<file path="src/rtl/lcd_pkg.sv">
// Shared types, command bytes and default timing for the LCD frame writer.
// Imported by the nibble transmitter and the frame writer top.
package lcd_pkg;

   typedef enum logic [2:0] {
      PWRUP_WAIT,
      INIT_NIB,
      INIT_CMD,
      IDLE,
      FRAME
   } state_e;

   typedef enum logic [1:0] {
      TX_IDLE,
      TX_SETUP,
      TX_HIGH,
      TX_WAIT
   } txph_e;

   typedef enum logic [1:0] {
      W_NIB,
      W_CHAR,
      W_INIT1,
      W_CLR
   } wsel_e;

   localparam logic [7:0] CMD_FUNC  = 8'h28;
   localparam logic [7:0] CMD_DISP  = 8'h0C;
   localparam logic [7:0] CMD_ENTRY = 8'h06;
   localparam logic [7:0] CMD_CLR   = 8'h01;
   localparam logic [7:0] CMD_LINE1 = 8'h80;
   localparam logic [7:0] CMD_LINE2 = 8'hC0;

   localparam int unsigned DEF_T_PWRUP = 750000;
   localparam int unsigned DEF_T_SETUP = 2;
   localparam int unsigned DEF_T_EPW   = 12;
   localparam int unsigned DEF_T_NIB   = 50;
   localparam int unsigned DEF_T_CHAR  = 2000;
   localparam int unsigned DEF_T_INIT1 = 205000;
   localparam int unsigned DEF_T_CLR   = 82000;

   function automatic logic [7:0] init_cmd(input logic [1:0] i);
      logic [7:0] c;
      unique case (i)
         2'd0:    c = CMD_FUNC;
         2'd1:    c = CMD_DISP;
         2'd2:    c = CMD_ENTRY;
         default: c = CMD_CLR;
      endcase
      return c;
   endfunction

endpackage

</file>
<file path="src/rtl/lcd_frame_writer_if.sv">
// 4-bit HD44780 write bus: E strobe, RS select, RW (tied low), data nibble.
// master drives the pins, slave observes them.
interface lcd_frame_writer_if;
   logic       LCDE;
   logic       LCDRS;
   logic       LCDRW;
   logic [3:0] LCDDAT;

   modport master (output LCDE, LCDRS, LCDRW, LCDDAT);
   modport slave  (input  LCDE, LCDRS, LCDRW, LCDDAT);
endinterface

</file>
<file path="src/rtl/lcd_nibble_tx.sv">
// Sends one nibble: RS/DAT setup, E pulse, then a selectable post-fall wait.
// Ports: i_start/i_rs/i_nib/i_wsel in; o_done (last wait cycle), o_idle, pins out.
module lcd_nibble_tx
   import lcd_pkg::*;
#(
   parameter int unsigned T_SETUP = DEF_T_SETUP,
   parameter int unsigned T_EPW   = DEF_T_EPW,
   parameter int unsigned T_NIB   = DEF_T_NIB,
   parameter int unsigned T_CHAR  = DEF_T_CHAR,
   parameter int unsigned T_INIT1 = DEF_T_INIT1,
   parameter int unsigned T_CLR   = DEF_T_CLR
) (
   input  logic       CCLK,
   input  logic       rst_n,
   input  logic       i_start,
   input  logic       i_rs,
   input  logic [3:0] i_nib,
   input  wsel_e      i_wsel,
   output logic       o_done,
   output logic       o_idle,
   output logic       o_e,
   output logic       o_rs,
   output logic [3:0] o_dat
);

   txph_e       r_ph, w_ph_n;
   logic [19:0] r_cnt, w_cnt_n;
   logic [19:0] r_wait, w_wait_n;
   logic        r_e, w_e_n;
   logic        r_rs, w_rs_n;
   logic [3:0]  r_dat, w_dat_n;
   logic [19:0] w_wlen;
   logic        w_done;

   always_ff @(posedge CCLK or negedge rst_n) begin
      if (!rst_n) begin
         r_ph   <= TX_IDLE;
         r_cnt  <= '0;
         r_wait <= '0;
         r_e    <= 1'b0;
         r_rs   <= 1'b0;
         r_dat  <= 4'h0;
      end else begin
         r_ph   <= w_ph_n;
         r_cnt  <= w_cnt_n;
         r_wait <= w_wait_n;
         r_e    <= w_e_n;
         r_rs   <= w_rs_n;
         r_dat  <= w_dat_n;
      end
   end

   always_comb begin
      unique case (i_wsel)
         W_NIB:   w_wlen = 20'(T_NIB - 1);
         W_CHAR:  w_wlen = 20'(T_CHAR - 1);
         W_INIT1: w_wlen = 20'(T_INIT1 - 1);
         default: w_wlen = 20'(T_CLR - 1);
      endcase
   end

   // done is combinational so the next nibble can be latched on the
   // very edge that ends the wait, keeping gaps exact
   assign w_done = (r_ph == TX_WAIT) && (r_cnt == r_wait);

   always_comb begin
      w_ph_n   = r_ph;
      w_cnt_n  = r_cnt;
      w_wait_n = r_wait;
      w_e_n    = r_e;
      w_rs_n   = r_rs;
      w_dat_n  = r_dat;
      unique case (r_ph)
         TX_SETUP: begin
            if (r_cnt == 20'(T_SETUP - 1)) begin
               w_ph_n  = TX_HIGH;
               w_e_n   = 1'b1;
               w_cnt_n = '0;
            end else begin
               w_cnt_n = r_cnt + 20'd1;
            end
         end
         TX_HIGH: begin
            if (r_cnt == 20'(T_EPW - 1)) begin
               w_ph_n  = TX_WAIT;
               w_e_n   = 1'b0;
               w_cnt_n = '0;
            end else begin
               w_cnt_n = r_cnt + 20'd1;
            end
         end
         TX_WAIT: begin
            if (w_done) w_ph_n = TX_IDLE;
            else        w_cnt_n = r_cnt + 20'd1;
         end
         default: ;
      endcase
      if (i_start && ((r_ph == TX_IDLE) || w_done)) begin
         w_ph_n   = TX_SETUP;
         w_cnt_n  = '0;
         w_wait_n = w_wlen;
         w_rs_n   = i_rs;
         w_dat_n  = i_nib;
      end
   end

   assign o_done = w_done;
   assign o_idle = (r_ph == TX_IDLE);
   assign o_e    = r_e;
   assign o_rs   = r_rs;
   assign o_dat  = r_dat;

endmodule

</file>
<file path="src/rtl/lcd_frame_writer.sv">
// Drives a 16x2 HD44780 LCD: power-up init once, then 2-line frames on cls.
// Ports: CCLK, rst_n, cls, strdata in; busy, frame_done out; lcd bus master.
module lcd_frame_writer
   import lcd_pkg::*;
#(
   parameter int unsigned T_PWRUP = DEF_T_PWRUP,
   parameter int unsigned T_SETUP = DEF_T_SETUP,
   parameter int unsigned T_EPW   = DEF_T_EPW,
   parameter int unsigned T_NIB   = DEF_T_NIB,
   parameter int unsigned T_CHAR  = DEF_T_CHAR,
   parameter int unsigned T_INIT1 = DEF_T_INIT1,
   parameter int unsigned T_CLR   = DEF_T_CLR
) (
   input  logic                 CCLK,
   input  logic                 rst_n,
   input  logic                 cls,
   input  logic [255:0]         strdata,
   output logic                 busy,
   output logic                 frame_done,
   lcd_frame_writer_if.master   lcd
);

   state_e       r_st, w_st_n;
   logic [19:0]  r_cnt, w_cnt_n;
   logic [5:0]   r_byte, w_byte_n;
   logic         r_lo, w_lo_n;
   logic         r_pend, w_pend_n;
   logic         r_fdone, w_fdone_n;
   logic [255:0] r_shadow;
   logic         w_cap, w_start, w_rs, w_rdy, w_done, w_idle;
   logic [3:0]   w_nib;
   wsel_e        w_wsel;
   logic [7:0]   w_icmd, w_fbyte;
   logic [5:0]   w_idx;
   logic [4:0]   w_ci;

   lcd_nibble_tx #(
      .T_SETUP(T_SETUP), .T_EPW(T_EPW), .T_NIB(T_NIB),
      .T_CHAR(T_CHAR), .T_INIT1(T_INIT1), .T_CLR(T_CLR)
   ) u_tx (
      .CCLK(CCLK), .rst_n(rst_n),
      .i_start(w_start), .i_rs(w_rs), .i_nib(w_nib), .i_wsel(w_wsel),
      .o_done(w_done), .o_idle(w_idle),
      .o_e(lcd.LCDE), .o_rs(lcd.LCDRS), .o_dat(lcd.LCDDAT)
   );

   assign lcd.LCDRW  = 1'b0;
   assign w_rdy      = w_idle | w_done;
   assign busy       = (r_st != IDLE) || r_pend;
   assign frame_done = r_fdone;
   assign w_icmd     = init_cmd(r_byte[1:0]);

   // byte 0 and 17 are the line address commands; the rest index the
   // shadow string MSB-first, skipping the line-2 command slot
   always_comb begin
      w_idx = (r_byte < 6'd17) ? r_byte - 6'd1 : r_byte - 6'd2;
      w_ci  = 5'd31 - w_idx[4:0];
      unique case (1'b1)
         (r_byte == 6'd0):  w_fbyte = CMD_LINE1;
         (r_byte == 6'd17): w_fbyte = CMD_LINE2;
         default:           w_fbyte = r_shadow[{w_ci, 3'b000} +: 8];
      endcase
   end

   always_ff @(posedge CCLK or negedge rst_n) begin
      if (!rst_n) begin
         r_st     <= PWRUP_WAIT;
         r_cnt    <= '0;
         r_byte   <= '0;
         r_lo     <= 1'b0;
         r_pend   <= 1'b0;
         r_fdone  <= 1'b0;
         r_shadow <= '0;
      end else begin
         r_st    <= w_st_n;
         r_cnt   <= w_cnt_n;
         r_byte  <= w_byte_n;
         r_lo    <= w_lo_n;
         r_pend  <= w_pend_n;
         r_fdone <= w_fdone_n;
         if (w_cap) r_shadow <= strdata;
      end
   end

   // r_byte/r_lo point at the next nibble to send; byte 4 (init) and
   // byte 34 (frame) mean everything is issued and the last wait runs
   always_comb begin
      w_st_n    = r_st;
      w_cnt_n   = r_cnt;
      w_byte_n  = r_byte;
      w_lo_n    = r_lo;
      w_pend_n  = r_pend | cls;
      w_fdone_n = 1'b0;
      w_cap     = 1'b0;
      w_start   = 1'b0;
      w_rs      = 1'b0;
      w_nib     = 4'h0;
      w_wsel    = W_NIB;
      unique case (r_st)
         PWRUP_WAIT: begin
            w_cnt_n = r_cnt + 20'd1;
            if (r_cnt == 20'(T_PWRUP - 1)) begin
               w_start  = 1'b1;
               w_nib    = 4'h3;
               w_wsel   = W_INIT1;
               w_st_n   = INIT_NIB;
               w_byte_n = 6'd1;
            end
         end
         INIT_NIB: begin
            w_start = w_rdy;
            w_wsel  = W_CHAR;
            w_nib   = (r_byte == 6'd3) ? 4'h2 : 4'h3;
            if (w_rdy) begin
               if (r_byte == 6'd3) begin
                  w_st_n   = INIT_CMD;
                  w_byte_n = 6'd0;
                  w_lo_n   = 1'b0;
               end else begin
                  w_byte_n = r_byte + 6'd1;
               end
            end
         end
         INIT_CMD: begin
            if (r_byte == 6'd4) begin
               if (w_done) begin
                  w_st_n   = IDLE;
                  w_pend_n = 1'b1;
               end
            end else begin
               w_start = w_rdy;
               w_nib   = r_lo ? w_icmd[3:0] : w_icmd[7:4];
               w_wsel  = !r_lo ? W_NIB :
                         (r_byte == 6'd3) ? W_CLR : W_CHAR;
            end
         end
         IDLE: begin
            if (r_pend) begin
               w_cap    = 1'b1;
               w_st_n   = FRAME;
               w_byte_n = 6'd0;
               w_lo_n   = 1'b0;
               w_pend_n = cls;
            end
         end
         FRAME: begin
            if (r_byte == 6'd34) begin
               if (w_done) begin
                  w_st_n    = IDLE;
                  w_fdone_n = 1'b1;
               end
            end else begin
               w_start = w_rdy;
               w_rs    = (r_byte != 6'd0) && (r_byte != 6'd17);
               w_nib   = r_lo ? w_fbyte[3:0] : w_fbyte[7:4];
               w_wsel  = r_lo ? W_CHAR : W_NIB;
            end
         end
         default: w_st_n = PWRUP_WAIT;
      endcase
      if (w_start && (r_st == INIT_CMD || r_st == FRAME)) begin
         w_byte_n = r_lo ? r_byte + 6'd1 : r_byte;
         w_lo_n   = ~r_lo;
      end
   end

endmodule

</file>
<file path="src/flat_wrapper.sv">
// flat-port wrapper written by rule: the top's interface ports become plain ports
module lcd_frame_writer_flat import lcd_pkg::*;
#(
   parameter int unsigned T_PWRUP = DEF_T_PWRUP,
   parameter int unsigned T_SETUP = DEF_T_SETUP,
   parameter int unsigned T_EPW   = DEF_T_EPW,
   parameter int unsigned T_NIB   = DEF_T_NIB,
   parameter int unsigned T_CHAR  = DEF_T_CHAR,
   parameter int unsigned T_INIT1 = DEF_T_INIT1,
   parameter int unsigned T_CLR   = DEF_T_CLR
)
  (CCLK, rst_n, cls, strdata, busy, frame_done, lcd_LCDE, lcd_LCDRS, lcd_LCDRW, lcd_LCDDAT);
  lcd_frame_writer_if lcd_i ();
  input  logic CCLK;
  input  logic rst_n;
  input  logic cls;
  input  logic [255:0] strdata;
  output logic busy;
  output logic frame_done;
  output wire logic [$bits(lcd_i.LCDE)-1:0] lcd_LCDE;
  output wire logic [$bits(lcd_i.LCDRS)-1:0] lcd_LCDRS;
  output wire logic [$bits(lcd_i.LCDRW)-1:0] lcd_LCDRW;
  output wire logic [$bits(lcd_i.LCDDAT)-1:0] lcd_LCDDAT;
  assign lcd_LCDE = lcd_i.LCDE;
  assign lcd_LCDRS = lcd_i.LCDRS;
  assign lcd_LCDRW = lcd_i.LCDRW;
  assign lcd_LCDDAT = lcd_i.LCDDAT;
  lcd_frame_writer #(.T_PWRUP(T_PWRUP), .T_SETUP(T_SETUP), .T_EPW(T_EPW), .T_NIB(T_NIB), .T_CHAR(T_CHAR), .T_INIT1(T_INIT1), .T_CLR(T_CLR)) u_core (.CCLK(CCLK), .rst_n(rst_n), .cls(cls), .strdata(strdata), .busy(busy), .frame_done(frame_done), .lcd(lcd_i));
endmodule
</file>
<file path="config.mk">
export PLATFORM = asap7
export DESIGN_NAME = lcd_frame_writer_flat
export DESIGN_NICKNAME = d
export VERILOG_FILES = /design/src/rtl/lcd_pkg.sv /design/src/rtl/lcd_frame_writer_if.sv /design/src/rtl/lcd_nibble_tx.sv /design/src/rtl/lcd_frame_writer.sv /design/src/flat_wrapper.sv
export SDC_FILE = /design/constraint.sdc
export NUM_CORES = 1
export LEC_CHECK = 0
export BUFFER_PORTS_ARGS = -buffer_cell BUFx2_ASAP7_75t_R
export CELL_PAD_IN_SITES_DETAIL_PLACEMENT = 0
export CELL_PAD_IN_SITES_GLOBAL_PLACEMENT = 1
export CORE_MARGIN = 0.75
export CORE_UTILIZATION = 48
export CORNER = BC
export DETAILED_ROUTE_END_ITERATION = 10
export GPL_TIMING_DRIVEN = 0
export PLACE_DENSITY = 0.85
export SLEW_MARGIN = 20
export SYNTH_ARGS = -nofsm -noshare
export SYNTH_HDL_FRONTEND = slang
export SYNTH_HIERARCHICAL = 1
export SYNTH_MINIMUM_KEEP_SIZE = 0
export SYNTH_SLANG_ARGS = --single-unit
export TNS_END_PERCENT = 30
</file>
<file path="constraint.sdc">
# times in ps, capacitances in fF
create_clock -name CCLK -period 340 [get_ports CCLK]
set_input_delay 17 -clock CCLK [delete_from_list [all_inputs] [get_ports CCLK]]
set_output_delay 17 -clock CCLK [all_outputs]
set_load 1 [all_outputs]
</file>
# After elaboration in Yosys (flattened, before gate mapping)
# Cells that the tools add are included.
# Widths: inputs -> output; s select.
# totals
wordCells	151
ff_bits	336
input_bits	259
out_inout_bits	9
# classes
n_bitwise	3
shifts	1
magnitude_cmp	1
n_eq_ne	38
n_addsub	6
n_reduce_logical	23
muxes	66
# ops
operator	count
$shiftx 256x9->8	1
$mux 20	4
$pmux 20 s3	1
$pmux 18 s3	1
$add 20x1->20 const B	2
$mux 6	6
$pmux 6 s3	2
$mux 1	21
$mux 3	7
$eq 20x1->1 const B	1
$eq 20x20->1	1
$eq 20x20->1 const B	1
$eq 20x4->1 const B	1
$mux 2	10
$mux 4	4
$pmux 4 s4	1
$pmux 8 s2	1
$pmux 3 s5	1
$ne 2x1->1 const B	7
$ne 3x1->1 const B	4
$ne 3x2->1 const B	3
$eq 2x2->1 const B	4
$pmux 2 s4	1
$reduce_and 4->1	2
other kinds (35)	51

# Longest topological paths before layout
# Gate-level depths: netlist of run 1.
# depth
word_depth	8
mapped_depth	14
depth_no_buf	12

# By module
# Netlist of run 1, hierarchy kept.
# modules_own_cells
mod	area_per_inst_um2	cells_per_inst	seq_area_each_um2	n_inst
lcd_frame_writer	230.831	1584	109.175	1
lcd_nibble_tx	34.146	248	14.026	1

# Worst setup path before layout of run 1
# No wires, ideal clock.
# synth_timing
kind	register to register
from	register u_core.u_tx.r_cnt[1]
to	register u_core.u_tx.r_wait[7]
path_slack_ps	18.1
path_stages_with_launch	14
setup_time_ps	14.7
synth_period_minus_slack_ps	321.9
required_time_ps	325.3
arrival_ps	307.2
n_path_buf	3
path_cell_list	DFFASRHQNx1 > BUFx4f > XNOR2x2 > OA211x2 > AND4x1 > AND5x1 > OR2x2 > AO21x1 > BUFx2 > INVx1 > OA33x2 > BUFx2 > NAND2x1 > OA31x2
# synth_between
elab_chain_len	6
word_cells_on_any_way	8
classes_between	eq/ne: 1; mux: 3; bitwise: 1; reduce/logical: 3
# synth_rtl
item	line	text
start, declared	lcd_nibble_tx.sv:27	logic [19:0] r_cnt, w_cnt_n;
start signal, assigned	lcd_nibble_tx.sv:45	r_cnt <= w_cnt_n;
$eq 20x20->1 (*)	lcd_nibble_tx.sv:64	assign w_done = (r_ph == TX_WAIT) && (r_cnt == r_wait);
$logic_and 1x1->1 (*)	lcd_nibble_tx.sv:64	
named net u_core.w_done	lcd_frame_writer.sv:30	logic w_cap, w_start, w_rs, w_rdy, w_done, w_idle;
$or 1x1->1 (*)	lcd_frame_writer.sv:48	assign w_rdy = w_idle | w_done;
$mux 1, on equally long branches	lcd_frame_writer.sv:147, lcd_frame_writer.sv:125	
$pmux 1 s4 (*)	lcd_frame_writer.sv:99	unique case (r_st)
named net u_core.w_start	lcd_frame_writer.sv:30	
$logic_and 1x1->1 (*)	lcd_nibble_tx.sv:98	if (i_start && ((r_ph == TX_IDLE) || w_done)) begin
end signal, assigned	lcd_nibble_tx.sv:46	r_wait <= w_wait_n;
end, declared	lcd_nibble_tx.sv:28	logic [19:0] r_wait, w_wait_n;
# Mark *: on every way through the listed nets, which the timed path passes. The rest lies on a longest branch.
# A chain may end at the register's enable or synchronous reset.

# Final worst setup path of run 1
# layout_timing
from	register u_core.r_byte[2]
to	register u_core.u_tx.r_dat[1], in the netlist u_core/u_tx/o_dat[1]
# layout_between
elab_chain_len	8
word_cells_on_any_way	19
classes_between	add/sub: 3; order compare: 1; eq/ne: 3; shift: 1; mux: 9; reduce/logical: 2
# layout_rtl
item	line	text
start, declared	lcd_frame_writer.sv:25	logic [5:0] r_byte, w_byte_n;
start signal, assigned	lcd_frame_writer.sv:77	r_byte <= w_byte_n;
$sub 5x2->5, or another cell as far along	lcd_frame_writer.sv:56	w_idx = (r_byte < 6'd17) ? r_byte - 6'd1 : r_byte - 6'd2;
$mux 5	lcd_frame_writer.sv:56	
$sub 5x5->5	lcd_frame_writer.sv:57	w_ci = 5'd31 - w_idx[4:0];
$shiftx 256x9->8	lcd_frame_writer.sv:61	default: w_fbyte = r_shadow[{w_ci, 3'b000} +: 8];
$pmux 8 s2	lcd_frame_writer.sv:58	unique case (1'b1)
$mux 4	lcd_frame_writer.sv:155	w_nib = r_lo ? w_fbyte[3:0] : w_fbyte[7:4];
$mux 4	lcd_frame_writer.sv:147	if (r_byte == 6'd34) begin
$pmux 4 s4 (*)	lcd_frame_writer.sv:99	
named net u_core.w_nib[1]	lcd_frame_writer.sv:31	logic [3:0] w_nib;
end signal, assigned	lcd_nibble_tx.sv:49	r_dat <= w_dat_n;
end, declared	lcd_nibble_tx.sv:31	logic [3:0] r_dat, w_dat_n;
# Marked as above.

==> results of run 1 <==
registers in the layout, indices dropped and copies added, names as in the netlist, 2 cells and up:
register / cells
u_core/r_shadow: 256
u_core/r_cnt: 20
u_core/u_tx/r_cnt: 20
u_core/u_tx/r_wait: 9
u_core/r_byte: 6
u_core/u_tx/o_dat: 4
u_core/r_st: 3
u_core/u_tx/r_ph: 2
layout by cell type (no fill, tap or decap), types with 45 or more instances in the layout:
master and instances:
AO21x1 379, BUFx2 1417, OR3x1 53, INVx1 74, AND3x1 97, TIEHIx1 325
NAND2x1 47, OA21x2 45, AND2x2 73, DFFASRHQNx1 325, NOR2x1 243
timing repair:
item	4_1_cts	5_1_grt
gates resized for setup	32	26
setup buffers	6	17
setup endpoints to repair	15	8
hold endpoints to repair	365	256
hold buffers	528	505
pin swaps	2	10
cloned	1	0
cell families (layout without fill, tap and decap cells):
kind of cell,Yosys count,in the layout,synth area share [%]
AOI/OAI and AO/OA,626,626,24.7
and+or+nand+nor,614,614,21.1
DFF,325,325,46.5
buffers and inverters,231,1591,5.70
xor gates and xnor gates,33,33,2.00
other,3,326,0.0495
power by group through the flow:
stage	Sequential [mW]	Clock, mW	Combinational, mW
floorplan	0.799	0	0.0335
global placement	0.800	0	0.139
detailed placement	0.799	0	0.144
CTS	0.779	1.14	0.232
global route	0.777	1.18	0.366
finish	0.778	1.15	0.353
area by class of cell:
cell class | count | area (um2) | share of cell area [%]
Buffer | 157 | 13.1 | 3.33
Clock buffer | 25 | 6.82 | 1.74
Clock inverter | 9 | 1.34 | 0.342
Inverter | 74 | 3.24 | 0.826
Multi-Input combinational cell | 1273 | 127 | 32.5
Sequential cell | 325 | 123 | 31.4
Tap cell | 172 | 5.02 | 1.28
Tie cell | 326 | 14.3 | 3.64
Timing Repair Buffer | 1326 | 97.8 | 25.0
metrics by stage:
stage | util, % | cells | worst slack [ps] | area [um2]
finish | 72.0 | 3687 | -5.33 | 392
floorplan | - | 2155 | 18.1 | 279
detailed placement | 56.0 | 2596 | -28.5 | 305
global placement | 55.8 | 2593 | -118 | 304
global route | 72.0 | 3687 | -1.29 | 392
CTS | 64.9 | 3165 | 1.22 | 353
per-layer routing:
| layer | share of wire (%) | routed length (um) |
|---|---|---|
| M2 | 27 | 2750 |
| M3 | 52 | 5180 |
| M4 | 16 | 1580 |
| M5 | 5.1 | 511 |
| M6 | 0.070 | 7 |
| M7 | 0 | 0 |
worst max-delay path: cells and delay by family (launching register included):
family          cells  cell delay, ps
simple gates        3              71
compound gates      7             147
buf+inv             3              62
flops               1              40
final timing paths:
path | start | to | slack, ps
max reg2reg | u_core/r_byte[2]$_DFFE_PN0P_ | u_core/u_tx/o_dat[1]$_DFFE_PN0P_ | -5
max in group asynchronous | rst_n | u_core/r_shadow[244]$_DFFE_PN0P_ | 104
max | u_core/r_byte[2]$_DFFE_PN0P_ | u_core/u_tx/o_dat[1]$_DFFE_PN0P_ | -5
min | strdata[148] | u_core/r_shadow[148]$_DFFE_PN0P_ | 3
min in group asynchronous | rst_n | u_core/r_cnt[0]$_DFFE_PN0P_ | 21
min reg2reg | u_core/u_tx/r_wait[0]$_DFFE_PN0P_ | u_core/u_tx/r_wait[0]$_DFFE_PN0P_ | 42
==> reports/metrics.yaml, run 1 <==
die_area_um2: 625
root_buffer: "BUFx8"
ys_seq_area_share_pct: 46.5
wl_per_cell_um: 2.72
critPathArrivalTime_ps: 399
grt_pass1_vias: 22286
switchingPower_mw: 0.713
ys.flop_type: "DFFASRHQNx1"
numPortBuffers: 266
num_vias: 27739
layout.nets: 3761
async_reset_ff_share_pct: 100
r2r_cells: 13
drive_gt1_share_pct: 49.9
slew_violations: 19
fp.dieH_um: 25.0
p_clk_share_pct: 50.4
ir_drop_v: 0.00445
cp_max_fo: 10
path_class: "flop to flop"
synth_most_common_cell: "AO21x1"
hold_violations: 0
synth_cell_types: 45
synth_commonest_cells: "381 x AO21x1, 325 x DFFASRHQNx1, 243 x NOR2x1, 140 x BUFx2, 97 x AND3x1"
syn_to_final_growth_pct: 47.9
start_util_pct: 48.7
violations: "max-slew violations, negative setup slack"
p_leak_nw: 232
required_ps: 394
clock_skew_ps: 11.7
drt_iter0_markers: 781
cpPeakStageDelay_ps: 40
core-area_um2: 544
num_antenna_cells: 0
syn_area_um2: 265
grt_util_m3_pct: 35.7
tightest_slew_ps: 330
grt_usage_pct: 16.5
cts_max_level: 1
overflow: 0
pwr-share-seq_pct: 34.1
routabilityCongestion: 0.640
grt_max_degree: 94
powerDensity_mw_per_mm2: 5820
fin_crit_ps: 345
grtUsagem2_pct: 37.5
rsz0062_at_grt: "true"
die_width_um: 25.0
ant_nets: 0
power_mw: 2.28
setup_viol: 3
max_slew_margin_pct: -3.04
holdCritPathClass: "input pin to flop"
maxCapViolations: 0
ys_ff_latch: 325
path_cells: "BUFx3 > AO31x2 > AO21x2 > BUFx6f > BUFx3 > AO32x1 > AO21x1 > OA211x2 > OR4x1 > NAND3x1 > AO221x1 > AND3x1 > AO21x1"
intPower_mw: 1.57
synth_top_cell_by_area: "DFFASRHQNx1"
p_sw_share_pct: 31.3
clkSinkCount: 325
drc: 0
grt_busiest_layer: "M2"
netlist_top_cells_area: "DFFASRHQNx1 46%, AO21x1 13%, NOR2x1 8.0%, BUFx2 3.9%, AND3x1 3.2%"
yosysWarnings: 34
synth_top_area_share_pct: 46.5
cts.reportedPaths.clkPinSlew_ps: 19
cts_tree: "done"
hpwl_um: 6240
setup_ws_ps: -5.33
startpoint_type: "flop"
crit_path_end_kind: "flop"
cts_made_buffers: 19
clock.fmax_ghz: 2.90
clk_path_buf_depth: 3
m4_usage_pct: 4.27
drt_pass1_iterations: 4
grt_pass1_wl_um: 12700
rows: 86
status: "finished, violations left"
wl_um: 10000
vias_per_cell: 7.52
pwr-share-comb_pct: 15.5
whs_ps: 2.67
syn_avg_cell_area_um2: 0.145
finalSetupTns_ps: -7.32
clock_latency_ps: 75
io_pins: 268
syn_inst: 1832
period_share_pct: 102
hold_depth: 6
nFillCells: 2437
cp_slowest_cell: "DFFASRHQNx1"
(Power assumes the default switching activity.)
==> run 2: changes to the inputs <==
Settings changed: CORE_MARGIN 0.75 to not set.
==> run 2 against run 1 <==
Against the previous run:
- the run ends with negative setup slack unresolved
- via count hardly changed
- clock power down 3%
- worst setup slack lost 1.0 ps
- critical path depth shrank 1
- first-iteration DRC count up 3.8%
- largest cell class unchanged
- routed wire length rose by 1.4%
- fmax is 0.29% lower
- design area down 0.11%
- clock skew down 3.1 ps
- sequential power barely moved
- flip-flop and latch count is the same
==> reports/metrics.yaml, run 2 (synthesized netlist as in run 1, its figures left out) <==
drive_gt1_share_pct: 49.9  # about the same
holdCritPathClass: "input pin to flop"
cpLargestDelayFamily: "compound AO/OA/AOI/OAI gates"
clock_latency_ps: 72  # -3 ps
fin_crit_ps: 346  # +1.02 ps
wl_um: 10200  # +1.4%
grt_pass1_vias: 22470  # +0.83%
multi_input_area_um2: 127  # unchanged
slew_violations: 0  # -19
powerDensity_mw_per_mm2: 5720  # -1.6%
num_antenna_cells: 0  # unchanged
tightest_slew_ps: 227  # -103 ps
max_slew_margin_pct: 29.1  # +32 points
maxCapViolations: 0  # unchanged
layout_common_cells: "1418 x BUFx2, 379 x AO21x1, 325 x DFFASRHQNx1, 325 x TIEHIx1, 243 x NOR2x1"
setup_ws_ps: -6.35  # -1.02 ps
cts_max_level: 1  # unchanged
hold_violations: 0  # unchanged
nFillCells: 2359  # -3.2%
vias_per_cell: 7.52  # about the same
cts_made_buffers: 19  # unchanged
layout.nets: 3759  # -0.053%
numPortBuffers: 266  # unchanged
placed_cell_area_um2: 305  # unchanged
required_ps: 395  # about the same
status: "finished, violations left"
clock_skew_ps: 8.62  # -3.09 ps
num_vias: 27725  # -0.050%
startpoint_type: "flop"
ir_drop_v: 0.00403  # -9.4%
routabilityCongestion: 0.646  # +0.86%
hpwl_um: 6320  # +1.3%
clk_path_buf_depth: 3  # unchanged
rsz0062_at_grt: "true"
grt_usage_pct: 16.1  # -0.49 points
grt_max_degree: 106  # +13%
cts_tree: "done"
post-route-cell-area_um2: 392  # -0.11%
cts.reportedPaths.clkPinSlew_ps: 16  # -3 ps
violations: "negative setup slack"
cpPeakStageDelay_ps: 58  # +18 ps
largest_register: "u_core/r_shadow"
cp_max_fo: 7  # -3
top_regs: "u_core/r_shadow: 256 flops, u_core/r_cnt: 20 flops, u_core/u_tx/r_cnt: 20 flops"
root_buffer: "BUFx8"
grt_pass1_wl_um: 12800  # +1.5%
clkSinkCount: 325  # unchanged
drt_pass1_iterations: 4  # unchanged
path_cells: "AND2x2 > BUFx6f > AO21x2 > BUFx6f > AO32x1 > AO21x1 > OA211x2 > OA33x2 > NAND3x1 > AO221x1 > AND3x1 > AO21x1"
syn_to_final_growth_pct: 47.8
seq_area_um2: 123  # unchanged
cp_slowest_cell: "DFFASRHQNx1"
period_share_pct: 102  # +0.30 points
crit_path_end_kind: "flop"
path_class: "flop to flop"
die_area_um2: 650  # +4.0%
ant_nets: 0  # unchanged
critPathArrivalTime_ps: 401  # +2 ps
core-area_um2: 544  # unchanged
overflow: 0  # unchanged
wl_per_cell_um: 2.76  # +1.5%
p_leak_nw: 231  # -0.48%
start_util_pct: 48.7  # unchanged
setup_viol: 4  # +1
path_buf_inv: 2  # -1
fp.dieH_um: 25.5  # +2.0%
layout_commonest_cell: "BUFx2"
drt_iter0_markers: 811  # +3.8%
io_pins: 268  # unchanged
rows: 86  # unchanged
drc: 0  # unchanged
clock.fmax_ghz: 2.89  # -0.29%
power_mw: 2.24  # -1.7%
largest_reg_flops: 256  # unchanged
die_width_um: 25.5  # +2.0%
-- run 2: cell count changes in the layout (fill, tap and decap cells not counted), moves of 2 or more --
| cell | previous run | this run |
|---|---|---|
| INVx3 | 0 | 5 |
| BUFx3 | 41 | 43 |
| BUFx6f | 10 | 8 |
| CKINVDCx6p67 | 0 | 3 |
| BUFx8 | 8 | 6 |
| INVx4 | 4 | 0 |
-- run 2: tightest hold or removal path, cell delays in order --
cell and delay (ps):
BUFx2 11, BUFx2 13, BUFx2 15, AO21x1 15, BUFx2 13
-- run 2: final cells by class --
type                    count  share of cell area [%]
tie cells                 326                    3.64
inverters                  74                   0.827
clock buffers              24                    1.63
repair buffers           1325                    25.0
plain buffers             156                    3.28
well taps                 172                    1.28
multi-input cells        1273                    32.5
flip-flops and latches    325                    31.5
clock inverters            10                   0.424
-- run 2: metal layers --
metal  wire length, um  part of all wire, %  track usage, %
M2                2740                   27            34.9
M6                   7                0.069               0
M5                 524                  5.1            3.44
M3                5310                   52            35.1
M7                   9                0.088               0
M4                1590                   16            4.75
-- run 2: worst paths after layout --
path	startpoint	to	slack (ps)	depth (start not counted)
max reg2reg	u_core/r_byte[5]$_DFFE_PN0P_	u_core/u_tx/o_dat[1]$_DFFE_PN0P_	-6	12
max	u_core/r_byte[5]$_DFFE_PN0P_	u_core/u_tx/o_dat[1]$_DFFE_PN0P_	-6	12
max in group asynchronous	rst_n	u_core/r_shadow[234]$_DFFE_PN0P_	169	6
min reg2reg	u_core/u_tx/r_wait[0]$_DFFE_PN0P_	u_core/u_tx/r_wait[0]$_DFFE_PN0P_	40	1
min	strdata[118]	u_core/r_shadow[118]$_DFFE_PN0P_	2	5
min in group asynchronous	rst_n	u_core/r_shadow[118]$_DFFE_PN0P_	4	5
-- run 2: repair_timing --
action	in CTS	in global routing
setup buffers	10	13
pin swaps	4	14
endpoints found under the setup margin	15	9
endpoints found under the hold margin	440	256
hold buffers	530	501
gates cloned	1	1
gates resized for setup	34	20
-- run 2: power by group --
part / switching [mW] / internal [mW] / total (mW) / leakage (nW)
clock network: 0.561 / 0.549 / 1.11 / 7.10
logic: 0.150 / 0.203 / 0.354 / 191
registers: 0 / 0.778 / 0.778 / 32.4
-- run 2: per-stage QoR --
step / util (%) / cells / hold slack [ps] / setup TNS [ps] / setup WS [ps]
after detailed placement: 56.0 / 2596 / 23.0 / -118 / -27.1
after global routing: 72.0 / 3685 / -0.408 / -40.2 / -10.6
final: 72.0 / 3685 / 2.14 / -17.5 / -6.35
after CTS: 64.9 / 3171 / -41.7 / 0 / 0.307
after floorplan: - / 2155 / 0.0965 / 0 / 18.1
after global placement: 55.8 / 2593 / 31.8 / -27327 / -124
